File: src/rtl/wheel_state_buffer.sv
// Double-buffered node/velocity state for one soft-body wheel: committed arrays
// stay stable while the body updater streams the next timestep into shadow arrays.
module wheel_state_buffer #(
  parameter int NUM_NODES      = 4,
  parameter int POSITION_SIZE  = 16,
  parameter int VELOCITY_SIZE  = 16,
  parameter int TIMEOUT_CYCLES = 4096
) (
  input  logic                                                  clk_in,
  input  logic                                                  rst_in,
  input  logic                                                  init_in,
  input  logic signed [1:0][NUM_NODES-1:0][POSITION_SIZE-1:0]   init_nodes_in,
  input  logic                                                  step_in,
  output logic                                                  begin_out,
  input  logic signed [POSITION_SIZE-1:0]                       node_in_x,
  input  logic signed [POSITION_SIZE-1:0]                       node_in_y,
  input  logic                                                  node_in_valid,
  input  logic                                                  node_in_done,
  input  logic signed [VELOCITY_SIZE-1:0]                       velocity_in_x,
  input  logic signed [VELOCITY_SIZE-1:0]                       velocity_in_y,
  input  logic                                                  velocity_in_valid,
  input  logic                                                  result_in,
  output logic signed [1:0][NUM_NODES-1:0][POSITION_SIZE-1:0]   nodes_out,
  output logic signed [1:0][NUM_NODES-1:0][VELOCITY_SIZE-1:0]   velocities_out,
  output logic                                                  busy_out,
  output logic                                                  step_done_out,
  output logic                                                  error_out,
  output logic                                                  overrun_out
);

  localparam int IDX_W  = $clog2(NUM_NODES + 1);
  localparam int ADDR_W = (NUM_NODES > 1) ? $clog2(NUM_NODES) : 1;
  localparam int CNT_W  = $clog2(TIMEOUT_CYCLES + 1);

  localparam logic [IDX_W-1:0] FULL_COUNT = IDX_W'(NUM_NODES);
  localparam logic [CNT_W-1:0] LAST_CYCLE = CNT_W'(TIMEOUT_CYCLES - 1);

  typedef enum logic [1:0] {
    IDLE,
    NODES,
    VELOCITIES,
    COMMIT
  } state_t;

  state_t state;

  logic [IDX_W-1:0] node_idx;
  logic [IDX_W-1:0] vel_idx;
  logic [CNT_W-1:0] cycle_cnt;

  logic signed [1:0][NUM_NODES-1:0][POSITION_SIZE-1:0] shadow_nodes;
  logic signed [1:0][NUM_NODES-1:0][VELOCITY_SIZE-1:0] shadow_vels;

  // Counts including a sample arriving in the same cycle as done/result.
  logic [IDX_W-1:0] node_cnt_next;
  logic [IDX_W-1:0] vel_cnt_next;
  logic             timeout_hit;
  logic             node_abort;
  logic             vel_abort;

  always_comb begin
    node_cnt_next = node_in_valid ? node_idx + 1'b1 : node_idx;
    vel_cnt_next  = velocity_in_valid ? vel_idx + 1'b1 : vel_idx;
    timeout_hit   = (cycle_cnt == LAST_CYCLE);
    node_abort    = timeout_hit || velocity_in_valid || result_in ||
                    (node_in_valid && (node_idx == FULL_COUNT)) ||
                    (node_in_done && (node_cnt_next != FULL_COUNT));
    vel_abort     = timeout_hit ||
                    (velocity_in_valid && (vel_idx == FULL_COUNT)) ||
                    (result_in && (vel_cnt_next != FULL_COUNT));
  end

  assign busy_out = (state != IDLE);

  // Any abort returns to IDLE with committed outputs untouched; the shadow
  // contents are simply overwritten by the next accepted step.
  always_ff @(posedge clk_in or negedge rst_in) begin
    if (!rst_in) begin
      state          <= IDLE;
      node_idx       <= '0;
      vel_idx        <= '0;
      cycle_cnt      <= '0;
      shadow_nodes   <= '0;
      shadow_vels    <= '0;
      nodes_out      <= '0;
      velocities_out <= '0;
      begin_out      <= 1'b0;
      step_done_out  <= 1'b0;
      error_out      <= 1'b0;
      overrun_out    <= 1'b0;
    end else begin
      begin_out     <= 1'b0;
      step_done_out <= 1'b0;

      if (step_in && (state != IDLE)) begin
        overrun_out <= 1'b1;
      end

      case (state)
        IDLE: begin
          if (init_in) begin
            nodes_out      <= init_nodes_in;
            velocities_out <= '0;
            error_out      <= 1'b0;
            overrun_out    <= 1'b0;
          end else if (step_in) begin
            state     <= NODES;
            begin_out <= 1'b1;
            node_idx  <= '0;
            vel_idx   <= '0;
            cycle_cnt <= '0;
          end
        end

        NODES: begin
          cycle_cnt <= cycle_cnt + 1'b1;
          if (node_abort) begin
            state     <= IDLE;
            error_out <= 1'b1;
          end else begin
            if (node_in_valid) begin
              shadow_nodes[0][node_idx[ADDR_W-1:0]] <= node_in_x;
              shadow_nodes[1][node_idx[ADDR_W-1:0]] <= node_in_y;
              node_idx                              <= node_cnt_next;
            end
            if (node_in_done) begin
              state <= VELOCITIES;
            end
          end
        end

        VELOCITIES: begin
          cycle_cnt <= cycle_cnt + 1'b1;
          if (vel_abort) begin
            state     <= IDLE;
            error_out <= 1'b1;
          end else begin
            if (velocity_in_valid) begin
              shadow_vels[0][vel_idx[ADDR_W-1:0]] <= velocity_in_x;
              shadow_vels[1][vel_idx[ADDR_W-1:0]] <= velocity_in_y;
              vel_idx                             <= vel_cnt_next;
            end
            if (result_in) begin
              state <= COMMIT;
            end
          end
        end

        COMMIT: begin
          nodes_out      <= shadow_nodes;
          velocities_out <= shadow_vels;
          step_done_out  <= 1'b1;
          state          <= IDLE;
        end

        default: begin
          state <= IDLE;
        end
      endcase
    end
  end

endmodule

File: config.mk
export PLATFORM = asap7
export DESIGN_NAME = wheel_state_buffer
export DESIGN_NICKNAME = d
export VERILOG_FILES = /design/src/rtl/wheel_state_buffer.sv
export SDC_FILE = /design/constraint.sdc
export NUM_CORES = 1
export LEC_CHECK = 0
export BUFFER_PORTS_ARGS = -buffer_cell BUFx2_ASAP7_75t_R
export CORE_ASPECT_RATIO = 1.25
export CORE_UTILIZATION = 35
export CORNER = TC
export CTS_CLUSTER_DIAMETER = 40
export DETAILED_ROUTE_END_ITERATION = 8
export GPL_TIMING_DRIVEN = 0
export HOLD_SLACK_MARGIN = 10.0
export PLACE_DENSITY_LB_ADDON = 0.3
export SLEW_MARGIN = 10
export SYNTH_ARGS = -nofsm -noshare
export SYNTH_HDL_FRONTEND = slang
export SYNTH_SLANG_ARGS = --single-unit
File: constraint.sdc
# times in ps, capacitances in fF
create_clock -name clk_in -period 390 [get_ports clk_in]
set_input_delay 58.5 -clock clk_in [delete_from_list [all_inputs] [get_ports clk_in]]
set_output_delay 58.5 -clock clk_in [all_outputs]
set_load 0.5 [all_outputs]
File: asap7_excerpts/config.mk
# Some lines of asap7/config.mk
# The design's config.mk overrides what is set with ?=.
export DONT_USE_CELLS          = *x1p*_ASAP7* *xp*_ASAP7*
export DONT_USE_CELLS          += SDF* ICG*
export PLACE_DENSITY ?= 0.60
export MIN_ROUTING_LAYER       ?= M2
export MIN_CLK_ROUTING_LAYER   ?= M4
export MAX_ROUTING_LAYER       ?= M7
File: asap7_excerpts/tech.lef
# Some lines of asap7/lef/asap7_tech_1x_201209.lef
LAYER M1
  TYPE ROUTING ;
  DIRECTION VERTICAL ;
  PITCH 0.036 ;
  WIDTH 0.018 ;
END M1
LAYER M2
  TYPE ROUTING ;
  DIRECTION HORIZONTAL ;
  WIDTH 0.018 ;
  PITCH 0.045 0.036 ;
END M2
LAYER M3
  TYPE ROUTING ;
  DIRECTION VERTICAL ;
  PITCH 0.036 ;
  WIDTH 0.018 ;
END M3
LAYER M4
  TYPE ROUTING ;
  DIRECTION HORIZONTAL ;
  PITCH 0.048 ;
  WIDTH 0.024 ;
END M4
LAYER M5
  TYPE ROUTING ;
  DIRECTION VERTICAL ;
  PITCH 0.048 ;
  WIDTH 0.024 ;
END M5
LAYER M6
  TYPE ROUTING ;
  DIRECTION HORIZONTAL ;
  PITCH 0.064 ;
  WIDTH 0.032 ;
END M6
LAYER M7
  TYPE ROUTING ;
  DIRECTION VERTICAL ;
  PITCH 0.064 ;
  WIDTH 0.032 ;
  TYPE ROUTING ;
  DIRECTION VERTICAL ;
END M7
# Some lines of asap7/lef/asap7sc7p5t_28_R_1x_220121a.lef
SITE asap7sc7p5t
  CLASS CORE ;
  SIZE 0.054 BY 0.270 ;
END asap7sc7p5t
File: asap7_excerpts/setRC.tcl
# Some lines of asap7/setRC.tcl
# kohm/um and fF/um, for estimates until the routed wires are extracted.
set_layer_rc -layer M2 -resistance 4.62311E-02 -capacitance 1.84542E-01
set_layer_rc -layer M3 -resistance 3.63251E-02 -capacitance 1.53955E-01
set_layer_rc -layer M4 -resistance 2.03083E-02 -capacitance 1.89434E-01
set_layer_rc -layer M5 -resistance 1.93005E-02 -capacitance 1.71593E-01
set_layer_rc -layer M6 -resistance 1.18619E-02 -capacitance 1.76146E-01
set_layer_rc -layer M7 -resistance 1.25311E-02 -capacitance 1.47030E-01
set_wire_rc -signal -resistance 3.23151E-02 -capacitance 1.73323E-01
set_wire_rc -clock -resistance 5.13971E-02 -capacitance 1.44549E-01
File: asap7_excerpts/cells.lib
/* Parts of the Liberty data used for synthesis and timing (excerpt, values as in the source). It
   holds, for a selection of cell families, the type with the most total area after synthesis (run
   1). Some cells of the worst setup path after synthesis (run 1) are included. Delay tables are
   given for some arcs of that path, cut to the rows and columns near its slews and loads. All files
   have the units and conditions of the first. Other cells, attributes and tables are omitted. */
/* asap7/lib/NLDM/asap7sc7p5t_AO_RVT_TT_nldm_211120.lib.gz */
library (asap7sc7p5t_AO_RVT_TT_nldm_211120) {
  delay_model : table_lookup;
  capacitive_load_unit (1,ff);
  leakage_power_unit : "1pW";
  time_unit : "1ps";
  voltage_unit : "1V";
  input_threshold_pct_fall : 50;
  input_threshold_pct_rise : 50;
  nom_temperature : 25;
  nom_voltage : 0.7;
  output_threshold_pct_fall : 50;
  output_threshold_pct_rise : 50;
  slew_lower_threshold_pct_fall : 10;
  slew_lower_threshold_pct_rise : 10;
  slew_upper_threshold_pct_fall : 90;
  slew_upper_threshold_pct_rise : 90;
  operating_conditions (PVT_0P7V_25C) {
    process : 1;
    temperature : 25;
    voltage : 0.7;
  }
  lu_table_template (delay_template_7x7_x1) {
    variable_1 : input_net_transition;
    variable_2 : total_output_net_capacitance;
  }
  cell (AO21x2_ASAP7_75t_R) {
    area : 0.10206;
    pin (Y) {
      direction : output;
      function : "(A1 * A2) + (B)";
      timing () {
        related_pin : "A2";
        timing_sense : positive_unate;
        timing_type : combinational;
        cell_rise (delay_template_7x7_x1) {
          index_1 ("10, 20");
          index_2 ("1.44, 2.88, 5.76");
          values ( \
            "21.8529, 25.5125, 31.8689", \
            "24.8748, 28.5894, 34.9262" \
          );
        }
      }
    }
    pin (A1) {
      direction : input;
      capacitance : 0.556339;
    }
    pin (A2) {
      direction : input;
      capacitance : 0.5718;
    }
    pin (B) {
      direction : input;
      capacitance : 0.572446;
    }
  }
}
/* asap7/lib/NLDM/asap7sc7p5t_INVBUF_RVT_TT_nldm_220122.lib.gz */
library (asap7sc7p5t_INVBUF_RVT_TT_nldm_211120) {
  lu_table_template (delay_template_7x7_x1) {
    variable_1 : input_net_transition;
    variable_2 : total_output_net_capacitance;
  }
  cell (BUFx6f_ASAP7_75t_R) {
    area : 0.1458;
    pin (Y) {
      direction : output;
      function : "A";
      timing () {
        related_pin : "A";
        timing_sense : positive_unate;
        timing_type : combinational;
        cell_fall (delay_template_7x7_x1) {
          index_1 ("5, 10, 20, 40");
          index_2 ("2.88, 5.76, 11.52");
          values ( \
            "15.8558, 18.1043, 21.8641", \
            "17.6858, 19.9362, 23.7036", \
            "21.2604, 23.4789, 27.2467", \
            "27.2737, 29.6023, 33.501" \
          );
        }
      }
    }
    pin (A) {
      direction : input;
      capacitance : 1.20287;
    }
  }
  cell (INVx1_ASAP7_75t_R) {
    area : 0.04374;
    leakage_power () {
      value : 51.1588;
    }
    pin (Y) {
      direction : output;
      function : "!A";
    }
    pin (A) {
      direction : input;
      capacitance : 0.619928;
    }
  }
}
/* asap7/lib/NLDM/asap7sc7p5t_OA_RVT_TT_nldm_211120.lib.gz */
library (asap7sc7p5t_OA_RVT_TT_nldm_211120) {
  lu_table_template (delay_template_7x7_x1) {
    variable_1 : input_net_transition;
    variable_2 : total_output_net_capacitance;
  }
  cell (OA211x2_ASAP7_75t_R) {
    area : 0.11664;
    leakage_power () {
      value : 158.446;
    }
    pin (Y) {
      direction : output;
      function : "(A1 * B * C) + (A2 * B * C)";
      timing () {
        related_pin : "A1";
        timing_sense : positive_unate;
        timing_type : combinational;
        cell_fall (delay_template_7x7_x1) {
          index_1 ("20, 40");
          index_2 ("1.44, 2.88, 5.76, 11.52");
          values ( \
            "35.2463, 39.199, 45.577, 56.3209", \
            "40.2139, 44.1153, 50.442, 61.1515" \
          );
        }
      }
    }
    pin (A1) {
      direction : input;
      capacitance : 0.488092;
    }
    pin (A2) {
      direction : input;
      capacitance : 0.516908;
    }
    pin (B) {
      direction : input;
      capacitance : 0.393812;
    }
    pin (C) {
      direction : input;
      capacitance : 0.404454;
    }
  }
}
/* asap7/lib/NLDM/asap7sc7p5t_SEQ_RVT_TT_nldm_220123.lib */
library (asap7sc7p5t_SEQ_RVT_TT_nldm_220123) {
  lu_table_template (delay_template_7x7) {
    variable_1 : input_net_transition;
    variable_2 : total_output_net_capacitance;
  }
  cell (DFFASRHQNx1_ASAP7_75t_R) {
    area : 0.37908;
    leakage_power () {
      value : 288.555;
    }
    pin (QN) {
      direction : output;
      function : "IQN";
      timing () {
        related_pin : "CLK";
        timing_sense : non_unate;
        timing_type : rising_edge;
        cell_fall (delay_template_7x7) {
          index_1 ("5, 10");
          index_2 ("2.88, 5.76, 11.52");
          values ( \
            "67.2161, 80.6453, 102.26", \
            "68.9454, 82.3745, 103.994" \
          );
        }
      }
    }
    pin (CLK) {
      direction : input;
      capacitance : 0.462899;
    }
    pin (D) {
      direction : input;
      capacitance : 0.561679;
    }
    pin (RESETN) {
      direction : input;
      capacitance : 0.73979;
    }
    pin (SETN) {
      direction : input;
      capacitance : 1.07945;
    }
    ff (IQN,IQNN) {
      clear : "!SETN";
      clocked_on : "CLK";
      next_state : "!D";
      preset : "!RESETN";
    }
  }
}
/* asap7/lib/NLDM/asap7sc7p5t_SIMPLE_RVT_TT_nldm_211120.lib.gz */
library (asap7sc7p5t_SIMPLE_RVT_TT_nldm_211120) {
  lu_table_template (delay_template_7x7_x1) {
    variable_1 : input_net_transition;
    variable_2 : total_output_net_capacitance;
  }
  cell (NAND3x2_ASAP7_75t_R) {
    area : 0.2916;
    pin (Y) {
      direction : output;
      function : "(!A) + (!B) + (!C)";
      timing () {
        related_pin : "C";
        timing_sense : negative_unate;
        timing_type : combinational;
        cell_rise (delay_template_7x7_x1) {
          index_1 ("10, 20");
          index_2 ("2.88, 5.76");
          values ( \
            "19.3712, 25.4416", \
            "22.8768, 28.9642" \
          );
        }
      }
    }
    pin (A) {
      direction : input;
      capacitance : 2.64384;
    }
    pin (B) {
      direction : input;
      capacitance : 2.58437;
    }
    pin (C) {
      direction : input;
      capacitance : 2.38467;
    }
  }
  cell (OR4x1_ASAP7_75t_R) {
    area : 0.10206;
    pin (Y) {
      direction : output;
      function : "(A) + (B) + (C) + (D)";
      timing () {
        related_pin : "B";
        timing_sense : positive_unate;
        timing_type : combinational;
        cell_fall (delay_template_7x7_x1) {
          index_1 ("40, 80, 160");
          index_2 ("0.72, 1.44");
          values ( \
            "42.1769, 46.2311", \
            "49.3899, 53.6617", \
            "60.6361, 65.0833" \
          );
        }
      }
      timing () {
        related_pin : "D";
        timing_sense : positive_unate;
        timing_type : combinational;
        cell_fall (delay_template_7x7_x1) {
          index_1 ("10, 20");
          index_2 ("1.44, 2.88, 5.76");
          values ( \
            "41.7428, 48.3407, 59.393", \
            "43.6281, 50.2253, 61.2706" \
          );
        }
      }
    }
    pin (A) {
      direction : input;
      capacitance : 0.596175;
    }
    pin (B) {
      direction : input;
      capacitance : 0.551855;
    }
    pin (C) {
      direction : input;
      capacitance : 0.547777;
    }
    pin (D) {
      direction : input;
      capacitance : 0.567232;
    }
  }
}
## Yosys cells after proc, flatten, opt, wreduce, memory -nomap -nowiden

Index checks and enable logic that the tools add are counted.

- $add $sub $neg: 3
- Magnitude comparators: 4
- Equal/unequal tests: 19
- Mux-type cells: 43
- Bitwise gates (word level): 2
- Reduce and logical (&&, ||, !) cells: 29

Operator list:

| operator | count |
|---|---|
| 128-bit one-hot mux with 2 select lines | 2 |
| 64-bit bitwise mux | 4 |
| 128-bit 2-to-1 mux | 2 |
| 16-bit demux with 2-bit select | 2 |
| 16-bit 2-to-1 mux | 2 |
| 13-bit 2-to-1 mux | 2 |
| 13-bit one-hot mux with 2 select lines | 1 |
| 3-bit 2-to-1 mux | 8 |
| 2-bit inequality test, second input constant | 9 |
| 13-bit by 1-bit adder with 13-bit output, second input constant | 1 |
| 13-bit by 12-bit == test with 1-bit output, second input constant | 1 |
| 2-bit 2-to-1 mux | 6 |
| 3-bit inequality test, second input constant | 4 |
| 3-bit one-hot mux with 2 select lines | 2 |
| 1-bit 2-to-1 mux | 10 |
| 5-bit AND reduction | 2 |
| 2-bit nonzero test | 5 |
| 3-bit AND reduction | 3 |
| 2-bit one-hot mux with 4 select lines | 1 |
| 4-bit AND reduction | 2 |
| 1-bit logical AND | 7 |
| 3-bit by 1-bit adder with 3-bit output, second input constant | 2 |
| 3-bit == test, second input constant | 2 |
| 1-bit logical OR | 6 |
| 10 further kinds | 14 |

- Register bits: 537
- Input port bits: 200
- Word-level logic and storage cells: 140

## Longest topological paths before layout

Gate-level depths: netlist (run 1).

- Depth after elaboration: 7
- Mapped depth: 9
- Mapped depth without buffers: 5

## Worst setup path after synthesis (run 1)

OpenSTA, ideal clock, no wires.

- Kind: register -> register
- From: register cycle_cnt[1]
- To: register shadow_vels[112] (netlist bit)
- Library setup time: 18.7 ps
- Data arrival time: 329.9 ps
- Data required time: 371.3 ps
- Slack: 41.4 ps
- Cell stages (with the launch flop): 9
- Path buffers: 3
- Path through: DFFASRHQNx1 > OR4x1 > BUFx6f > OR4x1 > OA211x2 > BUFx6f > NAND3x2 > BUFx6f > AO21x2

- Word-level cells in the longest chain between the ends: 5

Ends and longest elaborated chain:

| what | RTL line | source |
|---|---|---|
| from (decl) | 49 | `logic [CNT_W-1:0] cycle_cnt;` |
| from (signal assigned) | 116 | `cycle_cnt <= cycle_cnt + 1'b1;` |
| from (signal assigned) | 133 | `cycle_cnt <= cycle_cnt + 1'b1;` |
| 13-bit by 12-bit == test with 1-bit output | 64 | `timeout_hit = (cycle_cnt == LAST_CYCLE);` |
| 1-bit logical OR | 68 | `vel_abort = timeout_hit \|\|` |
| 1-bit logical OR | 69 | `(velocity_in_valid && (vel_idx == FULL_COUNT)) \|\|` |
| 1-bit inverter (no source line) | -- |  |
| 3-bit AND reduction (no source line) | -- |  |
| to (signal, indexed assignment) | 139 | `shadow_vels[0][vel_idx[ADDR_W-1:0]] <= velocity_in_x;` |
| to (signal, indexed assignment) | 140 | `shadow_vels[1][vel_idx[ADDR_W-1:0]] <= velocity_in_y;` |
| to (decl) | 52 | `logic signed [1:0][NUM_NODES-1:0][VELOCITY_SIZE-1:0] shadow_vels;` |

No other way between the ends.
A chain may end at the register's enable or synchronous reset.

## Worst setup path in the final report (run 1)

- From: register cycle_cnt[0]
- To: register shadow_vels[50] (netlist bit)

The elaborated chain is that of the path after synthesis.

## The excerpt's cells in the synthesized netlist (run 1)

Cells by type:

| cell type | count | area (µm²) |
|---|---|---|
| DFFASRHQNx1 | 537 | 203.566 |
| INVx1 | 539 | 23.576 |
| OA211x2 | 134 | 15.630 |
| OR4x1 | 135 | 13.778 |
| AO21x2 | 51 | 5.205 |
| BUFx6f | 14 | 2.041 |
| NAND3x2 | 4 | 1.166 |
| other types (25) | 1027 | 100.573 |
| all cells | 2441 | 365.535 |

## Slew, load and delay along the worst setup path after synthesis (run 1)

OpenSTA, ideal clock, no wires.

- Kind: register -> register
- Launch clock arrival: 0.0 ps

Arc by arc:

| cell type | arc | edge in and out | input slew (ps) | load (fF) | arc delay (ps) |
|---|---|---|---|---|---|
| DFFASRHQNx1 | CLK to QN | rise to fall | 0.0 | 3.86 | 70.1 |
| OR4x1 | B to Y | fall to fall | 44.4 | 1.20 | 45.7 |
| BUFx6f | A to Y | fall to fall | 17.9 | 5.50 | 22.5 |
| OR4x1 | D to Y | fall to fall | 11.1 | 3.38 | 50.5 |
| OA211x2 | A1 to Y | fall to fall | 32.5 | 3.54 | 43.7 |
| BUFx6f | A to Y | fall to fall | 22.7 | 8.51 | 26.1 |
| NAND3x2 | C to Y | fall to rise | 14.6 | 4.75 | 24.9 |
| BUFx6f | A to Y | rise to rise | 34.5 | 5.72 | 25.8 |
| AO21x2 | A2 to Y | rise to rise | 13.4 | 0.56 | 20.7 |

- Data arrival time: 329.9 ps
- Data required time: 371.3 ps
- Slack: 41.3 ps

==> results of run 1 <==
state kept, by name, summed over array words and instances (netlist names):
| name | count |
|---|---|
| error_out | 1 |
| state | 2 |
| vel_idx | 3 |
| step_done_out | 1 |
| cycle_cnt | 13 |
| overrun_out | 1 |
| node_idx | 3 |
| velocities_out | 128 |
| shadow_vels | 128 |
| begin_out | 1 |
| shadow_nodes | 128 |
| nodes_out | 128 |
path summary, 6_finish.rpt:
check | end | slack (ps) | cells after the start
worst max-delay path | shadow_vels[50]$_DFFE_PN0P_ | 3 | 9
worst min-delay path | nodes_out[21]$_DFFE_PN0P_ | 15 | 5
worst max register to register | shadow_vels[50]$_DFFE_PN0P_ | 3 | 9
worst min register to register | nodes_out[38]$_DFFE_PN0P_ | 57 | 1
max in group asynchronous | velocities_out[114]$_DFFE_PN0P_ | 142 | 7
min in group asynchronous | shadow_nodes[78]$_DFFE_PN0P_ | 23 | 5
through the flow:
step	cells	worst slack [ps]
2_1_floorplan	2977	41.3
3_3_place_gp	3770	-734
3_5_place_dp	3776	-3.87
4_1_cts	4170	0.961
5_1_grt	4189	-2.62
6_report	4189	3.03
cell usage after synthesis (5+ instances only):
| cell | instances |
|---|---|
| AO21x1 | 89 |
| BUFx2 | 172 |
| AND4x1 | 130 |
| OA21x2 | 138 |
| AND2x2 | 7 |
| DFFASRHQNx1 | 537 |
| BUFx6f | 14 |
| INVx1 | 539 |
| BUFx3 | 26 |
| AOI21x1 | 129 |
| NOR3x1 | 5 |
| NAND2x1 | 143 |
| AO21x2 | 51 |
| OA211x2 | 134 |
| OAI21x1 | 8 |
| OR4x1 | 135 |
| OR3x1 | 14 |
| AO32x1 | 133 |
| AND3x1 | 7 |
| OR2x2 | 7 |
worst max-delay path: stages, from the launching register on:
cell and delay (ps):
DFFASRHQNx1 61, BUFx6f 24, OR4x1 37, BUFx6f 23
OR4x1 54, OA211x2 47, BUFx6f 29, NAND3x2 30
BUFx6f 30, AO21x2 23
area by class of cell:
cell class / count / area [µm²]
Fill cell: 5255 / 560
Tie cell: 537 / 23.5
Buffer: 215 / 17.4
Tap cell: 333 / 9.71
Inverter: 539 / 23.6
Sequential cell: 537 / 204
Clock inverter: 10 / 1.85
Timing Repair Buffer: 827 / 62.9
Multi-Input combinational cell: 1149 / 121
Clock buffer: 42 / 11.3
metal layers:
metal  GRT usage (%)  up-vias
M1                 -    10500
M2              23.4    16500
M3              23.2     2238
M4              3.86      305
M5              2.68        4
M6                 0        2
M7            0.0378        -
logic make-up after synthesis:
logic type                after synthesis  synth area share [%]
and+or+nand+nor                       457                  12.3
DFF                                   537                  55.7
xor gates and xnor gates                1                0.0439
other                                   1                0.0120
AOI/OAI and AO/OA                     691                  20.7
buffers and inverters                 754                  11.2
where the power goes:
group	switching (W)	leakage, nW	internal [W]	total (W)
Sequential	0.000260	83.8	0.00174	0.00200
Clock	0.000595	18.9	0.000625	0.00122
Combinational	0.000899	241	0.000754	0.00165
what timing repair did:
action | 4_1_cts | 5_1_grt
pin swaps | 2 | 17
endpoints found under the hold margin | 446 | 8
cloned | 0 | 2
gates resized for setup | 3 | 7
setup buffers | 1 | 9
setup endpoints to repair | 47 | 102
hold buffers | 341 | 8
==> impl_metrics.toml, run 1 <==
[run_status]
status = "complete, no violations"

[setup_path]
worstSetupStartpointType = "flop"
timing.rr.start = "cycle_cnt[0]$_DFFE_PN0P_"
crit_fanout = 10
path_class = "flop to flop"
end_kind = "flop"
cp.arrival_ps = 467
cp.required_ps = 470
crit_path_start = "cycle_cnt[0]$_DFFE_PN0P_"

[sta]
drv_slew = 0
fin_tns_setup_ps = 0
rsz0062_at_grt = "yes"
finalHoldViolations = 0
timing.hold.ws_ps = 15.3
min_period_ps = 387
period_share_pct = 99.2
setup_viol = 0
tightestPinTransition_ps = 229
clock_skew_ps = 12.3
clock.fmax_mhz = 2580
slew_headroom_pct = 28.4

[clock_tree]
cts_tree = "built"
cts_buffers = 29
cts_root_buf = "BUFx8"
clock-sinks = 537
htree_levels = 1
clkLatencyLatePin_ps = 104
clkTransAtPathRegs_ps = 18
clockBufferDepth = 3

[die]
dieArea_um2 = 1180
die_w_um = 30.9
die_h_um = 38.1
start_util_pct = 35.3
ios = 461
rows = 133
core_region_area_um2 = 1040

[cells_and_area]
fin_nets = 4035
utilization_pct = 45.9
diodes = 0
syn_to_final_growth_pct = 30.0
final_cell_mix = "BUFx2 (981), INVx1 (539), DFFASRHQNx1 (537), TIEHIx1 (537), NAND2x1 (142)"
drive_above_1_share_pct = 37.4
final_common_cell = "BUFx2"
final_cell_area_um2 = 475

[yosys]
yosys.area.top_type_share_pct = 55.7
synth_flop_cell = "DFFASRHQNx1"
synth.distinct_cells = 32
ys_warn_count = 1
syn_avg_cell_area_um2 = 0.150
syn_area_um2 = 366
synth_area_leaders = "DFFASRHQNx1 (56%), INVx1 (6.4%), OA211x2 (4.3%)"
ys_ff_latch = 537
synthArstFlopShare_pct = 100
synth_cells = 2441
seq_area_frac_synth_pct = 55.7
yosysTopAreaCell = "DFFASRHQNx1"

[route]
detail_route.wl_per_cell_um = 2.62
topRoutingLayerUsed = "M7"
drt.antenna.violating_nets = 0
wl_m3_mm = 5.50
viasPerCell = 7.05
drt-m2-wl_mm = 3.64
drtIter0Drc = 890
wl_m4_mm = 1.38
vias = 29500
drc = 0
firstDrtPassIters = 4
drt_wl_total_mm = 11.0

[place]
io_buffers = 460
place_area_um2 = 435
gp_congestion = 0.598
dpl.hpwl_mm = 8.32

[min_path]
hold_path.class = "input port to flop"
min_from = "init_nodes_in[21]"

[grt]
gr-usage-all-layers_pct = 10.9
first_global_vias = 26400
grt-ovfl-total = 0
grt_pass1_wl_mm = 15.9
grt_max_degree = 95

[power_and_ir_drop]
vdd_drop_max_mv = 4.25
p_total_w = 0.00487
p_leak_nw = 344
powerDensity_nw_per_um2 = 10200

[job]
maxCapViolations = 0
No activity file was read; power rests on OpenSTA's default activity.
==> run 2: changes to the inputs <==
- ABC_AREA: not set -> 1
==> run 2 against run 1 <==
Clock power hardly changed. Global-route usage is 1.1 points lower. Setup slack better by 7.5 ps. Clock skew is 2.1 ps higher. Synthesized cell count is 11% higher. Count of clock-buffer cells in the layout is 2 lower. Utilization is 0.18 points lower. Cell area is 7.2% higher. Sequential share of layout area is 2.9 points lower. Register-to-register slack better by 8 ps. Sequential power is 11% higher. Critical path type unchanged. Largest power group unchanged. Highest routed layer is now M5.
==> impl_metrics.toml, run 2 <==
[setup_path]
cp.arrival_ps = 459
cp_slowest_cell = "DFFASRHQNx1"
worstSetupStartpointType = "flop"
end_kind = "flop"
crit_fanout = 10
worst_path_most_repeated_cell = "NAND2x1"
slowest_delay_ps = 74
r2r_cells = 10
cp.required_ps = 470
path_class = "flop to flop"
worstPathCellList = "NOR2x1 > NAND2x1 > NOR2x1 > NAND2x1 > OAI21x1 > NOR3x1 > BUFx3 > BUFx3 > OAI21x1 > NAND2x1"

[cells_and_area]
diodes = 0
final_cell_mix = "BUFx2 (1041), DFFASRHQNx1 (537), TIEHIx1 (537)"
layoutNonFillerInstCount = 4548
seq_area_um2 = 204
fillers = 5599
final_common_cell = "BUFx2"
fin_nets = 4378
syn_to_final_growth_pct = 29.8
multiInputGateArea_um2 = 151
drive_above_1_share_pct = 31.3

[grt]
grt-ovfl-total = 0
first_global_vias = 27200
grt_max_degree = 88
grt_pass1_wl_mm = 15.7
gr-usage-all-layers_pct = 9.77

[die]
die_h_um = 39.4
die_w_um = 32.0
dieArea_um2 = 1260
ios = 461
rows = 138
start_util_pct = 35.2
core_region_area_um2 = 1110

[power_and_ir_drop]
p_total_w = 0.00551
powerDensity_nw_per_um2 = 10800
vdd_drop_max_mv = 3.99
p_leak_nw = 359

[clock_tree]
cts_root_buf = "BUFx8"
clockBufferDepth = 3
htree_levels = 1
clkTransAtPathRegs_ps = 20
clock-sinks = 537
clkLatencyLatePin_ps = 109
cts_tree = "built"
cts_buffers = 30

[route]
firstDrtPassIters = 4
drt_wl_total_mm = 10.5
drt-m2-wl_mm = 3.59
detail_route.wl_per_cell_um = 2.30
drtIter0Drc = 589
drt.antenna.violating_nets = 0
vias = 29400
wl_m4_mm = 1.07
drc = 0
viasPerCell = 6.46
wl_m3_mm = 5.53

[yosys]
synth_area_leaders = "DFFASRHQNx1 (52%), NAND2x1 (6.3%), NOR2x1 (6.1%)"
syn_avg_cell_area_um2 = 0.145
yosys.area_share.simple_pct = 19.6
ys_ff_latch = 537
yosys-top-cells-count = "DFFASRHQNx1 (537), INVx1 (517), NAND2x1 (283)"
synth_xor_xnor_area_share_pct = 0.123
syn_area_um2 = 393
synth_compound_area_share_pct = 18.7
synth_flop_cell = "DFFASRHQNx1"
synth_cells = 2699
ys_warn_count = 1
yosys.cell_count.top_type = "DFFASRHQNx1"
synth_comb_area_leader = "simple AND/OR/NAND/NOR gates"
yosysTopAreaCell = "DFFASRHQNx1"
synth.distinct_cells = 29
seq_area_frac_synth_pct = 51.8
yosys.area.top_type_share_pct = 51.8
synthArstFlopShare_pct = 100
synthAdderAreaFrac_pct = 0

[min_path]
hold_path.class = "input port to flop"
hold_depth = 5

[place]
gp_congestion = 0.555
dpl.hpwl_mm = 7.90
placedCellCount = 4046
io_buffers = 458

[sta]
finalHoldViolations = 0
slew_headroom_pct = 41.4
min_period_ps = 379
timing.hold.ws_ps = 16.3
rsz0062_at_grt = "yes"
period_share_pct = 97.3
drv_slew = 0
clock.fmax_mhz = 2640
tightestPinTransition_ps = 187
clock_skew_ps = 14.3
setup_viol = 0

[job]
maxCapViolations = 0

[run_status]
status = "complete, no violations"
[run 2: final timing paths]
check | startpoint | end | slack [ps]
min reg2reg | shadow_vels[69]$_DFFE_PN0P_ | shadow_vels[69]$_DFFE_PN0P_ | 55
max in group asynchronous | rst_in | velocities_out[116]$_DFFE_PN0P_ | 54
max reg2reg | cycle_cnt[0]$_DFFE_PN0P_ | vel_idx[1]$_DFFE_PN0P_ | 11
max | cycle_cnt[0]$_DFFE_PN0P_ | vel_idx[1]$_DFFE_PN0P_ | 11
min | velocity_in_x[12] | shadow_vels[60]$_DFFE_PN0P_ | 16
min in group asynchronous | rst_in | nodes_out[42]$_DFFE_PN0P_ | 32
[run 2: final cells by class]
type / instances / share of cell area [%]
flip-flops and latches: 537 / 40.0
clock buffers: 40 / 2.19
tie cells: 537 / 4.61
inverters: 523 / 4.52
plain buffers: 190 / 3.00
clock inverters: 16 / 0.549
repair buffers: 911 / 13.6
multi-input cells: 1448 / 29.6
well taps: 346 / 1.98
[run 2: where the power goes]
group	internal [W]	switching, W	total, W	leakage (nW)
Sequential	0.00191	0.000294	0.00221	89.4
Clock	0.000629	0.000620	0.00125	19.4
Combinational	0.000900	0.00116	0.00206	251
Total	0.00344	0.00207	0.00551	359
[run 2: per-stage QoR]
| stage | setup WS [ps] | utilization, % | TNS, ps | area, µm² |
|---|---|---|---|---|
| after floorplan | 54.5 | - | 0 | 416 |
| after global placement | -759 | 41.2 | -361064 | 460 |
| after detailed placement | -3.06 | 41.5 | -17.5 | 463 |
| after CTS | 6.08 | 45.7 | 0 | 509 |
| after global routing | -7.69 | 45.7 | -110 | 509 |
| final | 10.6 | 45.7 | 0 | 509 |
[run 2: critical path: cells and delay by family, from the launching register on]
family,cells,cell delay (ps)
buffers and inverters,2,81
and+or+nand+nor,6,167
AOI/OAI and AO/OA,2,31
DFF,1,73
[run 2: logic make-up (layout without fill, tap and decap cells)]
family,count (synthesis),in the layout
buf+inv,713,1680
simple gates,757,757
xor+xnor,3,3
flops,537,537
other cells,1,537
compound gates,688,688
[run 2: layer usage]
metal  GRT usage, %  up-vias  part of all wire [%]
M1                -    11000                     -
M2             21.2    16400                    34
M3             21.8     1717                    53
M4             2.54      253                    10
M5             1.80        0                   2.7
M6                0        0                     0
M7                0        -                     0
[run 2: timing repair]
action / CTS / global route
setup buffers: 3 / 3
endpoints found under the hold margin: 475 / 2
pin swaps: 1 / 2
resized for setup: 1 / 3
setup endpoints to repair: 55 / 100
hold buffers: 438 / 2
==> run 3: changes to the inputs <==
- CORE_MARGIN: not set -> 1
- PLACE_DENSITY: not set -> 0.52
- PLACE_DENSITY_LB_ADDON: 0.3 -> not set
==> run 3 against run 2 <==
Critical path depth grew 1. Clock power is 3% lower. Via count is 0.47% higher. Power shrank 0.38%. Register-to-register slack about the same. Largest power group unchanged.
==> impl_metrics.toml, run 3 (synthesized netlist as in run 2, its figures left out) <==
[run_status]
status = "complete, no violations"

[cells_and_area]
fin_nets = 4385
diodes = 0
drive_above_1_share_pct = 31.4
final_cell_mix = "BUFx2 (1042), DFFASRHQNx1 (537), TIEHIx1 (537)"
final_common_cell = "BUFx2"
final_cell_area_um2 = 508
syn_to_final_growth_pct = 29.4

[min_path]
hold_depth = 5
min_from = "node_in_y[9]"
hold_path.class = "input port to flop"
worst_hold_path.endpoint = "shadow_nodes[121]$_DFFE_PN0P_"

[power_and_ir_drop]
p_total_w = 0.00549
powerDensity_nw_per_um2 = 10800
p_leak_nw = 359
vdd_drop_max_mv = 3.75

[die]
start_util_pct = 35.2
die_h_um = 39.4
die_w_um = 32.0
core_region_area_um2 = 1110
rows = 138
dieArea_um2 = 1260
ios = 461

[route]
viasPerCell = 6.48
drtIter0Drc = 518
drt-m2-wl_mm = 4.16
detail_route.wl_per_cell_um = 2.45
firstDrtPassIters = 4
vias = 29500
drc = 0
drt.antenna.violating_nets = 0
wl_m4_um = 989
wl_m3_mm = 5.70
drt_wl_total_mm = 11.1

[clock_tree]
cts_root_buf = "BUFx8"
clock-sinks = 537
cts_tree = "built"
cts_buffers = 31
clkLatencyLatePin_ps = 106
clockBufferDepth = 3
htree_levels = 1
clkTransAtPathRegs_ps = 17

[setup_path]
timing.rr.start = "node_idx[1]$_DFFE_PN0P_"
rrSetupSlack_ps = 11
cp.arrival_ps = 457
crit_fanout = 10
cp.required_ps = 468
cp_num_buf_inv = 4
cp_slowest_cell = "DFFASRHQNx1"
crit_path_start = "node_idx[1]$_DFFE_PN0P_"
r2r-end = "shadow_nodes[98]$_DFFE_PN0P_"
path_class = "flop to flop"
worstSetupStartpointType = "flop"
crit_family = "buffers and inverters"
slowest_delay_ps = 77
worstPathCellList = "AND2x2 > BUFx6f > NAND2x1 > NAND2x1 > AOI21x1 > BUFx3 > AND3x1 > BUFx3 > BUFx3 > NAND2x1 > OAI21x1"
r2r_cells = 11
end_kind = "flop"

[grt]
gr-usage-all-layers_pct = 10.4
grt_max_degree = 93
grt_pass1_wl_mm = 16.5
grt-ovfl-total = 0
first_global_vias = 27100

[place]
io_buffers = 458
gp_congestion = 0.559
dpl.hpwl_mm = 8.15
preCtsSetupSlack_ps = -1.94
place_area_um2 = 462

[sta]
setup_viol = 0
min_period_ps = 379
finalHoldViolations = 0
timing.hold.ws_ps = 17.5
clock.fmax_mhz = 2640
clock_skew_ps = 11.7
fin_ws_ps = 11.4
period_share_pct = 97.1
rsz0062_at_grt = "no"
drv_slew = 0
tightestPinTransition_ps = 234
slew_headroom_pct = 26.7

[job]
maxCapViolations = 0
run 3: cell types whose count changed in the layout (fill, tap and decap cells not counted), sizes merged:
cell,previous run,this run
CKINVDC,6,0
INV,533,535
BUF,1141,1150
run 3: area by class of cell:
class / count / area (µm²)
plain buffers: 190 / 15.4
clock buffers: 43 / 11.1
clock inverters: 12 / 1.04
fillers: 6013 / 607
inverters: 523 / 23.0
multi-input cells: 1448 / 151
flip-flops and latches: 537 / 204
well taps: 346 / 10.1
tie cells: 537 / 23.5
repair buffers: 917 / 69.4
run 3: worst max-delay path by stage:
| stage | end | cells past startpoint |
|---|---|---|
| 2_1_floorplan | shadow_nodes[16]$_DFFE_PN0P_ | 10 |
| 3_3_place_gp | shadow_vels[119]$_DFFE_PN0P_ | 1 |
| 5_1_grt | shadow_nodes[102]$_DFFE_PN0P_ | 10 |
| 6_report | shadow_nodes[98]$_DFFE_PN0P_ | 11 |
| 3_5_place_dp | shadow_nodes[75]$_DFFE_PN0P_ | 10 |
| 4_1_cts | vel_idx[2]$_DFFE_PN0P_ | 12 |
run 3: layer usage:
| layer | up-vias | GRT usage (%) | share of wire, % |
|---|---|---|---|
| M3 | 1493 | 22.4 | 51 |
| M1 | 11000 | - | - |
| M2 | 16800 | 23.4 | 37 |
| M5 | 4 | 1.98 | 2.6 |
| M4 | 254 | 2.97 | 8.9 |
| M7 | - | 0 | 0.0090 |
| M6 | 2 | 0 | 0 |
run 3: tightest hold or removal path: stages:
cell,delay [ps]
BUFx2,15
BUFx2,23
INVx1,10
OR3x1,16
NAND2x1,9
run 3: metrics by stage:
| stage | instances | setup TNS [ps] | utilization (%) |
|---|---|---|---|
| global placement | 4039 | -376905 | 41.2 |
| global route | 4553 | 0 | 45.6 |
| finish | 4553 | 0 | 45.6 |
| detailed placement | 4045 | -7.50 | 41.5 |
| CTS | 4540 | 0 | 45.5 |
| floorplan | 3235 | 0 | - |
run 3: where the power goes:
part	internal, W	leakage [nW]	total (W)	switching (W)
Combinational	0.000901	251	0.00208	0.00118
Sequential	0.00191	89.4	0.00221	0.000293
Clock	0.000608	18.3	0.00121	0.000600
run 3: what timing repair did:
action / in CTS / in global routing
hold endpoints to repair: 451 / 4
setup buffers: 5 / 9
hold buffers: 435 / 4
pin swaps: 1 / 3
gates resized for setup: 3 / 6
endpoints found under the setup margin: 17 / 63
